==> src/rtl/key_debounce.sv <==
// Multi-channel push-button conditioner: 2-FF synchroniser, per-key debounce FSM,
// and registered level / press / release / long-press outputs.
module key_debounce #(
  parameter int NUM_KEYS     = 4,
  parameter int DEBOUNCE_CYC = 1_000_000,
  parameter int LONG_CYC     = 50_000_000
) (
  input  logic                clk,
  input  logic                rst_n,
  input  logic [NUM_KEYS-1:0] key_n,
  output logic [NUM_KEYS-1:0] key_level,
  output logic [NUM_KEYS-1:0] key_press,
  output logic [NUM_KEYS-1:0] key_release,
  output logic [NUM_KEYS-1:0] key_long
);

  localparam int DW = $clog2(DEBOUNCE_CYC + 1);
  localparam int HW = $clog2(LONG_CYC + 1);

  // The first synchronised sample is counted on the IDLE/HELD transition, so the
  // check states accept after DEBOUNCE_CYC-1 further matching samples.
  localparam logic [DW-1:0] DCNT_LAST = DW'(DEBOUNCE_CYC - 2);
  localparam logic [HW-1:0] HCNT_MAX  = HW'(LONG_CYC);
  localparam logic [HW-1:0] HCNT_FIRE = HW'(LONG_CYC - 1);

  typedef enum logic [1:0] {
    IDLE,
    PRESS_CHK,
    HELD,
    REL_CHK
  } state_e;

  logic [NUM_KEYS-1:0] sync1_q, sync1_d;
  logic [NUM_KEYS-1:0] sync2_q, sync2_d;
  logic [NUM_KEYS-1:0] samp_q, samp_d;

  always_comb begin
    sync1_d = key_n;
    sync2_d = sync1_q;
    samp_d  = ~sync2_q;
  end

  // samp_q is a registered copy of s so the FSM and output flops line up with
  // the t0+2+DEBOUNCE_CYC latency while a DEBOUNCE_CYC-long excursion is still accepted.
  always_ff @(posedge clk) begin
    if (!rst_n) begin
      sync1_q <= '1;
      sync2_q <= '1;
      samp_q  <= '0;
    end else begin
      sync1_q <= sync1_d;
      sync2_q <= sync2_d;
      samp_q  <= samp_d;
    end
  end

  for (genvar i = 0; i < NUM_KEYS; i++) begin : g_ch
    state_e        state_q, state_d;
    logic [DW-1:0] dcnt_q, dcnt_d;
    logic [HW-1:0] hcnt_q, hcnt_d;
    logic          long_flag_q, long_flag_d;
    logic          level_q, level_d;
    logic          press_q, press_d;
    logic          release_q, release_d;
    logic          long_q, long_d;
    logic          pressed;

    assign pressed = samp_q[i];

    always_comb begin
      state_d     = state_q;
      dcnt_d      = dcnt_q;
      hcnt_d      = hcnt_q;
      long_flag_d = long_flag_q;
      level_d     = level_q;
      press_d     = 1'b0;
      release_d   = 1'b0;
      long_d      = 1'b0;

      // Hold timer runs through release glitches; it saturates so it fires once.
      if (state_q == HELD || state_q == REL_CHK) begin
        if (hcnt_q != HCNT_MAX) begin
          hcnt_d = hcnt_q + HW'(1);
        end
        if (!long_flag_q && hcnt_q == HCNT_FIRE) begin
          long_d      = 1'b1;
          long_flag_d = 1'b1;
        end
      end

      case (state_q)
        IDLE: begin
          if (pressed) begin
            state_d = PRESS_CHK;
            dcnt_d  = '0;
          end
        end
        PRESS_CHK: begin
          if (!pressed) begin
            state_d = IDLE;
            dcnt_d  = '0;
          end else if (dcnt_q == DCNT_LAST) begin
            state_d     = HELD;
            dcnt_d      = '0;
            hcnt_d      = '0;
            long_flag_d = 1'b0;
            level_d     = 1'b1;
            press_d     = 1'b1;
          end else begin
            dcnt_d = dcnt_q + DW'(1);
          end
        end
        HELD: begin
          if (!pressed) begin
            state_d = REL_CHK;
            dcnt_d  = '0;
          end
        end
        REL_CHK: begin
          if (pressed) begin
            state_d = HELD;
            dcnt_d  = '0;
          end else if (dcnt_q == DCNT_LAST) begin
            state_d     = IDLE;
            dcnt_d      = '0;
            long_flag_d = 1'b0;
            long_d      = 1'b0;
            level_d     = 1'b0;
            release_d   = 1'b1;
          end else begin
            dcnt_d = dcnt_q + DW'(1);
          end
        end
        default: begin
          state_d = IDLE;
        end
      endcase
    end

    always_ff @(posedge clk) begin
      if (!rst_n) begin
        state_q     <= IDLE;
        dcnt_q      <= '0;
        hcnt_q      <= '0;
        long_flag_q <= 1'b0;
        level_q     <= 1'b0;
        press_q     <= 1'b0;
        release_q   <= 1'b0;
        long_q      <= 1'b0;
      end else begin
        state_q     <= state_d;
        dcnt_q      <= dcnt_d;
        hcnt_q      <= hcnt_d;
        long_flag_q <= long_flag_d;
        level_q     <= level_d;
        press_q     <= press_d;
        release_q   <= release_d;
        long_q      <= long_d;
      end
    end

    assign key_level[i]   = level_q;
    assign key_press[i]   = press_q;
    assign key_release[i] = release_q;
    assign key_long[i]    = long_q;
  end

endmodule
==> config.mk <==
export PLATFORM = asap7
export DESIGN_NAME = key_debounce
export DESIGN_NICKNAME = d
export VERILOG_FILES = /design/src/rtl/key_debounce.sv
export SDC_FILE = /design/constraint.sdc
export NUM_CORES = 1
export LEC_CHECK = 0
export BUFFER_PORTS_ARGS = -buffer_cell BUFx2_ASAP7_75t_R
export CAP_MARGIN = 30
export CORE_AREA = 1.5 1.5 19.9 18.3
export CORNER = TC
export CTS_BUF_LIST = BUFx4_ASAP7_75t_R BUFx8_ASAP7_75t_R
export CTS_CLUSTER_DIAMETER = 50
export DETAILED_ROUTE_END_ITERATION = 12
export DIE_AREA = 0 0 21.4 19.8
export PLACE_DENSITY_LB_ADDON = 0.05
export SYNTH_ARGS = -nofsm -noshare
export SYNTH_HDL_FRONTEND = slang
export SYNTH_SLANG_ARGS = --single-unit
==> constraint.sdc <==
# times in ps, capacitances in fF
create_clock -name clk -period 360 [get_ports clk]
set_input_delay 54 -clock clk [delete_from_list [all_inputs] [get_ports clk]]
set_output_delay 54 -clock clk [all_outputs]
set_load 2 [all_outputs]
==> flow_summary.yaml, run 1 <==
outcome:
  status: "finished, final reports clean"
power_and_ir_drop:
  p_sw_mw: 0.2892
  p_int_mw: 1.122
  clock_power_share: 0.449
  seqPwrFrac: 0.526
  leakagePower_nw: 155.4
  p_per_area_nw_per_um2: 8655
  ir_drop_mv: 2.929
  comb_power_share: 0.026
  switching_share: 0.2049
grt:
  track_usage: 0.06698
  grt_max_degree: 31
  use_m2: 0.1714
  grt-busiest-layer: "M2"
  grt_pass1_vias: 8900
  use_m3: 0.1280
  grt-ovfl-total: 0
  grt_pass1_wl_um: 3998
  m4_usage: 0.01453
layout:
  nets: 1216
  antennaDiodeCount: 0
  final.fill_count: 1563
  drive_gt1_frac: 0.2670
  finalNonFillerCells: 1354
  syn2layout_area_growth_pct: 8.730
job:
  drv_cap: 0
timing:
  fin_tns_setup_ps: 0
  finClkSkew_ps: 9.519
  relSlewSlack: 0.6546
  min_period_ps: 338.5
  hold_viol_final: 0
  finalMaxSlewViolations: 0
  fmax_ghz: 2.954
  finalSetupViolCount: 0
  tightest_slew_ps: 110.5
  fin_crit_sh: 0.9403
  rsz0062_at_grt: "no"
clocking:
  cts_tree: "done"
  hold_buffers: 9
  cts-buffers-inserted: 28
  clock_latency_ps: 101
  cts_setup_buffers: 0
  clock_path_buffers: 3
  cts_resized: 0
  numClockSinks: 224
  path_clk_slew_ps: 16
  cts-htree-levels: 1
  clockRootBuffer: "BUFx4"
synth:
  yosys_warnings: 1
  ys_ff_latch: 224
  syn_inst: 1162
  async_flop_share: 0
  ys.flop_type: "DFFHQNx1"
  synth_common_cells: "DFFHQNx1 (224), AND3x1 (131), INVx1 (115)"
  synth_top_area_cell: "DFFHQNx1"
  synth_most_common_cell: "DFFHQNx1"
  syn_area_um2: 150.0
  synth_area_per_cell_um2: 0.1291
  syn-num-nets: 1168
  synth.distinct_cells: 29
  yosys-top-cells-area: "DFFHQNx1 (44%), AND3x1 (7.6%), NAND2x1 (5.5%)"
  seq_area_frac_synth: 0.4355
  synth_top_area_share: 0.4355
worst_hold_path:
  hp-start: "key_n[1]"
  hold_path_class: "input port to flop"
route:
  vias: 9765
  drt_iter0_markers: 233
  wire_per_inst_um: 1.761
  postRouteAntennaNets: 0
  wl_m2_um: 1120
  detail_route.first_pass.iterations: 4
  drc: 0
  wl_m4_um: 119
  wirelength_um: 2385
  m3_length_um: 1090
  vias_per_cell: 7.212
worst_setup_path:
  crit_arrival_ps: 429
  critPathLaunch: "g_ch[0].dcnt_q[16]$_SDFFE_PN0P_"
  critPathLaunchType: "flop"
  cp.required_ps: 451
  critical_path.max_fanout: 11
  endpoint_kind: "flop"
  rr_startpoint: "g_ch[0].dcnt_q[16]$_SDFFE_PN0P_"
  path_class: "flop to flop"
floorplanning:
  fp.dieH_um: 19.80
  num_io_pins: 22
  coreArea_um2: 302.4
  die_width_um: 21.40
  start_util: 0.4960
  die_area_um2: 423.7
  rows: 61
place:
  gp_congestion: 0.5404
  dpl.hpwl_um: 1645
  port_buffers: 21
  dp.cells: 1292
## cell usage in the layout (no fill, tap or decap), types with 2 or more instances in the layout
master    count
DFFHQNx1    224
AND3x1      131
INVx1       115
NAND2x1      95
OR3x1        79
OR2x2        61
AO21x1       57
OR4x1        52
AND2x2       49
OAI21x1      46
OA21x2       44
BUFx3        36
BUFx8        34
AND4x1       31
BUFx2        31
OR5x1        27
XOR2x2       21
NOR2x1       18
XNOR2x2      13
OA211x2      12
AO32x1       10
BUFx4         9
INVx2         8
AND5x1        7
NOR3x1        5
AOI21x1       5
BUFx6f        5
OA31x2        2
## stage by stage
stage	cell area (um2)	utilization	hold slack (ps)	total power [mW]	worst slack [ps]
4_1_cts	163.0	0.5391	2.512	1.424	21.88
3_5_place_dp	154.9	0.5123	46.41	0.8007	23.68
3_3_place_gp	154.9	0.5123	46.94	0.8008	28.14
2_1_floorplan	150.0	-	45.68	0.7948	1.721
5_1_grt	163.1	0.5393	1.534	1.451	9.618
6_report	163.1	0.5393	10.18	1.411	21.48
## final cells by class
type / instances / area [um2] / area share
Clock buffer: 43 / 6.867 / 0.04211
Clock inverter: 9 / 0.5540 / 0.003397
Inverter: 115 / 5.030 / 0.03084
Multi-Input combinational cell: 769 / 75.61 / 0.4637
Sequential cell: 224 / 65.32 / 0.4005
Tap cell: 122 / 3.558 / 0.02181
Timing Repair Buffer: 72 / 6.138 / 0.03764
## metal layers
metal  share of wire  vias up
M1                 -     4132
M2              0.47     5299
M3              0.46      280
M4             0.050       54
M5             0.022        0
M6                 0        0
M7                 0        -
## critical path, cell delays in order (launching register included)
cell      delay [ps]
DFFHQNx1          64
OR3x1             44
OR5x1             56
OR3x1             36
OR2x2             31
OA21x2            41
BUFx3             33
AND2x2            23
## cell families (layout without fill, tap and decap cells)
kind of cell | after synthesis | after routing | synth area share
XOR/XNOR | 34 | 34 | 0.03636
AND/OR/NAND/NOR | 557 | 557 | 0.3422
flip-flops | 224 | 224 | 0.4355
AO/OA/AOI/OAI | 178 | 178 | 0.1256
buffers and inverters | 169 | 239 | 0.06037
## worst paths after layout
check	to	cells past startpoint	slack (ps)
max	g_ch[0].hcnt_q[25]$_SDFF_PN0_	7	21
min	sync1_q[1]$_SDFF_PN1_	4	10
max reg2reg	g_ch[0].hcnt_q[25]$_SDFF_PN0_	7	21
min reg2reg	sync2_q[2]$_SDFF_PN1_	1	42
## registers in the layout, indices dropped and copies added, names as in the netlist
signal            cells
g_ch.long_flag_q      4
g_ch.dcnt_q          80
sync1_q               4
samp_q                4
g_ch.release_q        4
sync2_q               4
g_ch.long_q           4
g_ch.level_q          4
g_ch.state_q          8
g_ch.press_q          4
g_ch.hcnt_q         104
## power groups by stage
stage | sequential [mW] | clock [mW] | combinational [mW]
global placement | 0.766 | 0 | 0.0347
global route | 0.740 | 0.673 | 0.0383
finish | 0.742 | 0.633 | 0.0361
detailed placement | 0.766 | 0 | 0.0346
floorplan | 0.766 | 0 | 0.0292
CTS | 0.742 | 0.646 | 0.0363
Power figures use the tool's default switching activity.
==> inputs of run 2 (changes only) <==
CTS_BUF_LIST = default   (was BUFx4_ASAP7_75t_R BUFx8_ASAP7_75t_R)
==> run 2 against run 1 <==
Against the previous run: non-clock buffer count unchanged; via count about the same; combinational power about the same; sequential share of layout area down 0.21 points; fmax about the same; count of clock-buffer cells in the layout up 9; wire length down 0.21%; hold slack worse by 0.48 ps; critical path type unchanged; largest power group unchanged.
==> flow_summary.yaml, run 2 (same netlist as run 1, synthesis figures left out) <==
outcome:
  status: "finished, final reports clean"
layout:
  drive_gt1_frac: 0.2670
  mostFrequentLayoutCells: "DFFHQNx1 (224), AND3x1 (131), INVx1 (115), NAND2x1 (95), OR3x1 (79)"
  syn2layout_area_growth_pct: 9.313
  finalNonFillerCells: 1354
  top_register: "g_ch.hcnt_q"
  largest_register_ffs: 104
  antennaDiodeCount: 0
  reg_top3: "g_ch.hcnt_q: 104 flops, g_ch.dcnt_q: 80 flops, g_ch.state_q: 8 flops"
  final_common_cell: "DFFHQNx1"
  nets: 1216
worst_setup_path:
  path_class: "flop to flop"
  critPathLaunchType: "flop"
  critical_path.max_fanout: 11
  crit_arrival_ps: 429
  endpoint_kind: "flop"
  cp.required_ps: 451
floorplanning:
  coreArea_um2: 302.4
  fp.dieH_um: 19.80
  rows: 61
  die_width_um: 21.40
  num_io_pins: 22
  start_util: 0.4960
  die_area_um2: 423.7
place:
  dpl.hpwl_um: 1645
  dp.cells: 1292
  port_buffers: 21
  pre_cts_ws_ps: 23.68
  gp_congestion: 0.5404
clocking:
  cts-buffers-inserted: 28
  cts_tree: "done"
  numClockSinks: 224
  cts_setup_buffers: 0
  cts_resized: 0
  clock_latency_ps: 101
  path_clk_slew_ps: 16
  clock_path_buffers: 3
  cts-htree-levels: 1
  clockRootBuffer: "BUFx4"
  hold_buffers: 9
power_and_ir_drop:
  p_per_area_nw_per_um2: 9033
  total_power_mw: 1.481
  leakagePower_nw: 156.9
  ir_drop_mv: 2.832
timing:
  fmax_ghz: 2.954
  fin_tns_setup_ps: 0
  finClkSkew_ps: 9.062
  fin_crit_sh: 0.9403
  rsz0062_at_grt: "no"
  relSlewSlack: 0.6556
  hold_viol_final: 0
  tightest_slew_ps: 110.2
  min_period_ps: 338.5
  finalSetupViolCount: 0
  setup_slack_ps: 21.51
  finalMaxSlewViolations: 0
route:
  postRouteAntennaNets: 0
  wirelength_um: 2380
  detail_route.first_pass.iterations: 4
  vias: 9774
  wire_per_inst_um: 1.758
  vias_per_cell: 7.219
  drc: 0
  drt_iter0_markers: 237
grt:
  grt_pass1_wl_um: 4000
  grt_max_degree: 31
  track_usage: 0.06701
  grt_pass1_vias: 8915
  grt-ovfl-total: 0
worst_hold_path:
  hold_path_class: "input port to flop"
job:
  drv_cap: 0
run 2: cell types whose count changed in the layout (fill, tap and decap cells not counted), sizes merged:
cell	previous run	this run
BUF	115	124
INV	124	115
run 2: cell type report:
type | count | area, um2
Multi-Input combinational cell | 769 | 75.61
Tap cell | 122 | 3.558
Sequential cell | 224 | 65.32
Fill cell | 1553 | 138.4
Timing Repair Buffer | 72 | 6.138
Inverter | 115 | 5.030
Clock buffer | 52 | 8.296
run 2: metal layers:
layer  track usage  wire length, um  vias up
M4         0.01352              116       62
M5         0.01416               63        0
M1               -                -     4132
M6               0                0        0
M3          0.1279             1078      292
M7               0                0        -
M2          0.1713             1121     5288
run 2: path summary, 6_finish.rpt:
| path | endpoint | cells past startpoint | slack, ps | startpoint |
|---|---|---|---|---|
| setup / recovery | g_ch[0].hcnt_q[25]$_SDFF_PN0_ | 7 | 22 | g_ch[0].dcnt_q[16]$_SDFFE_PN0P_ |
| hold / removal | sync1_q[1]$_SDFF_PN1_ | 4 | 10 | key_n[1] |
| setup reg to reg | g_ch[0].hcnt_q[25]$_SDFF_PN0_ | 7 | 22 | g_ch[0].dcnt_q[16]$_SDFFE_PN0P_ |
| hold reg to reg | sync2_q[2]$_SDFF_PN1_ | 1 | 43 | sync1_q[2]$_SDFF_PN1_ |
run 2: worst max-delay path, cell delays in order (launching register included):
cell	delay, ps
DFFHQNx1	64
OR3x1	44
OR5x1	56
OR3x1	36
OR2x2	31
OA21x2	41
BUFx3	33
AND2x2	23
run 2: metrics by stage:
step / cell area, um2 / utilization / hold WS [ps]
floorplan: 150.0 / - / 45.68
global placement: 154.9 / 0.5123 / 46.94
detailed placement: 154.9 / 0.5123 / 46.41
CTS: 163.9 / 0.5419 / 2.533
global route: 164.0 / 0.5422 / 2.183
finish: 164.0 / 0.5422 / 9.701
run 2: power by group:
| group | switching (mW) | internal (mW) |
|---|---|---|
| combinational | 0.0210 | 0.0150 |
| clock | 0.269 | 0.434 |
| sequential | 0.00140 | 0.741 |
==> inputs of run 3 (changes only) <==
CORE_AREA = 1.5 1.5 15.8 23.1   (was 1.5 1.5 19.9 18.3)
DIE_AREA = 0 0 17.3 24.6   (was 0 0 21.4 19.8)
==> run 3 against run 2 <==
Against the previous run: core utilization fell by 1.1 points; critical path depth decreased by 1; cell count is essentially flat; sequential share of layout area grew 0.63 points; flip-flop and latch count is the same; die area up 0.44%; clock power down 25%; wire length fell by 2.0%; first-iteration DRC count down 27%.
==> flow_summary.yaml, run 3 (same netlist as run 1, synthesis figures left out) <==
worst_setup_path:
  cp.required_ps: 434
  critPathTopFamily: "simple AND/OR/NAND/NOR gates"
  max_stage_delay_ps: 62
  path_class: "flop to flop"
  cp.buffers_inverters: 0
  cp_common_cell: "OR4x1"
  critical_path.max_fanout: 15
  crit_arrival_ps: 421
  crit_chain: "OR3x1 > OR4x1 > OR4x1 > AND3x1 > AO21x1 > OA211x2"
  endpoint_kind: "flop"
  cp_slowest_cell: "OA211x2"
  critPathLaunchType: "flop"
power_and_ir_drop:
  p_int_mw: 1.029
  ir_drop_mv: 4.365
  seqPwrFrac: 0.570
  leakagePower_nw: 153.2
  p_sw_mw: 0.2682
  switching_share: 0.2067
  clock_power_share: 0.404
  p_per_area_nw_per_um2: 8039
  comb_power_share: 0.026
layout:
  top_register: "g_ch.hcnt_q"
  largest_register_ffs: 104
  fin_area_um2: 161.4
  mostFrequentLayoutCells: "DFFHQNx1 (224), AND3x1 (131), INVx1 (115), NAND2x1 (95), OR3x1 (79)"
  reg_top3: "g_ch.hcnt_q: 104 flops, g_ch.dcnt_q: 80 flops, g_ch.state_q: 8 flops"
  antennaDiodeCount: 0
  drive_gt1_frac: 0.2444
  final.fill_count: 1622
  syn2layout_area_growth_pct: 7.621
  final_common_cell: "DFFHQNx1"
  nets: 1195
place:
  dpl.hpwl_um: 1692
  port_buffers: 21
  placed_area_um2: 156.0
  gp_congestion: 0.5383
timing:
  relSlewSlack: 0.6638
  finalSetupViolCount: 0
  hold_viol_final: 0
  tightest_slew_ps: 107.6
  fmax_ghz: 2.883
  fin_tns_setup_ps: 0
  finClkSkew_ps: 7.852
  finalMaxSlewViolations: 0
  fin_crit_sh: 0.9635
  min_period_ps: 346.9
  rsz0062_at_grt: "no"
route:
  postRouteAntennaNets: 0
  wire_per_inst_um: 1.724
  wl_m4_um: 98
  drc: 0
  detail_route.first_pass.iterations: 4
  wl_m2_um: 933
  m3_length_um: 1265
  vias: 9424
  wirelength_um: 2333
  drt_iter0_markers: 174
  vias_per_cell: 6.965
job:
  drv_cap: 0
floorplanning:
  die_area_um2: 425.6
  die_width_um: 17.30
  fp.dieH_um: 24.60
  rows: 79
  start_util: 0.4932
  num_io_pins: 22
  coreArea_um2: 304.1
worst_hold_path:
  hold_path_class: "input port to flop"
clocking:
  cts_tree: "done"
  cts_resized: 0
  cts-htree-levels: 1
  clock_path_buffers: 3
  numClockSinks: 224
  cts-buffers-inserted: 13
  path_clk_slew_ps: 16
  clock_latency_ps: 81
  clockRootBuffer: "BUFx8"
grt:
  grt_max_degree: 61
  track_usage: 0.06535
  grt_pass1_vias: 9140
  grt-ovfl-total: 0
  grt_pass1_wl_um: 3974
outcome:
  status: "finished, final reports clean"
run 3: cell count changes in the layout (fill, tap and decap cells not counted), sizes merged:
cell	before	now
INV	115	116
BUF	124	85
CKINVDC	0	1
run 3: area by class of cell:
cell class                 instances  area [um2]  area share
sequential                       224       65.32      0.4047
timing repair buffer              66       5.701     0.03532
clock buffer                      19       4.753     0.02945
inverter                         115       5.030     0.03116
tap                              158       4.607     0.02854
multi-input combinational        769       75.61      0.4684
clock inverter                     2      0.3937    0.002439
run 3: final timing paths:
check,slack (ps),start,end,cells after the start
worst max-delay path,13,g_ch[1].dcnt_q[17]$_SDFFE_PN0P_,g_ch[1].dcnt_q[14]$_SDFFE_PN0P_,6
worst min-delay path,11,rst_n,g_ch[1].long_flag_q$_SDFF_PN0_,2
worst max register to register,13,g_ch[1].dcnt_q[17]$_SDFFE_PN0P_,g_ch[1].dcnt_q[14]$_SDFFE_PN0P_,6
worst min register to register,45,sync1_q[0]$_SDFF_PN1_,sync2_q[0]$_SDFF_PN1_,1
run 3: metrics by stage:
| stage | setup slack [ps] | hold WS [ps] | total power [mW] | cells | util |
|---|---|---|---|---|---|
| 5_1_grt | 4.206 | 9.998 | 1.329 | 1353 | 0.5308 |
| 3_5_place_dp | 16.83 | 46.29 | 0.7995 | 1328 | 0.5129 |
| 3_3_place_gp | 19.44 | 46.18 | 0.7995 | 1328 | 0.5129 |
| 6_report | 13.15 | 11.36 | 1.298 | 1353 | 0.5308 |
| 4_1_cts | 16.37 | 6.561 | 1.312 | 1353 | 0.5308 |
| 2_1_floorplan | 1.721 | 45.68 | 0.7948 | 1162 | - |
run 3: power by group through the flow:
stage                     Clock (mW)  Sequential [mW]  Combinational, mW
after floorplan                    0            0.766             0.0292
after global placement             0            0.766             0.0334
after detailed placement           0            0.766             0.0334
after CTS                      0.537            0.741             0.0342
after global routing           0.555            0.738             0.0359
final                          0.524            0.739             0.0338
run 3: metal layers:
metal	vias up	share of wire	global-route usage
M7	-	0	0
M1	4074	-	-
M3	221	0.54	0.1502
M2	5097	0.40	0.1416
M5	0	0.015	0.01121
M4	32	0.042	0.01003
M6	0	0	0
run 3: repair_timing:
item / CTS / global route
setup endpoints to repair: 0 / 0
hold buffers: 4 / 0
endpoints found under the hold margin: 4 / 0
setup buffers: 0 / 0
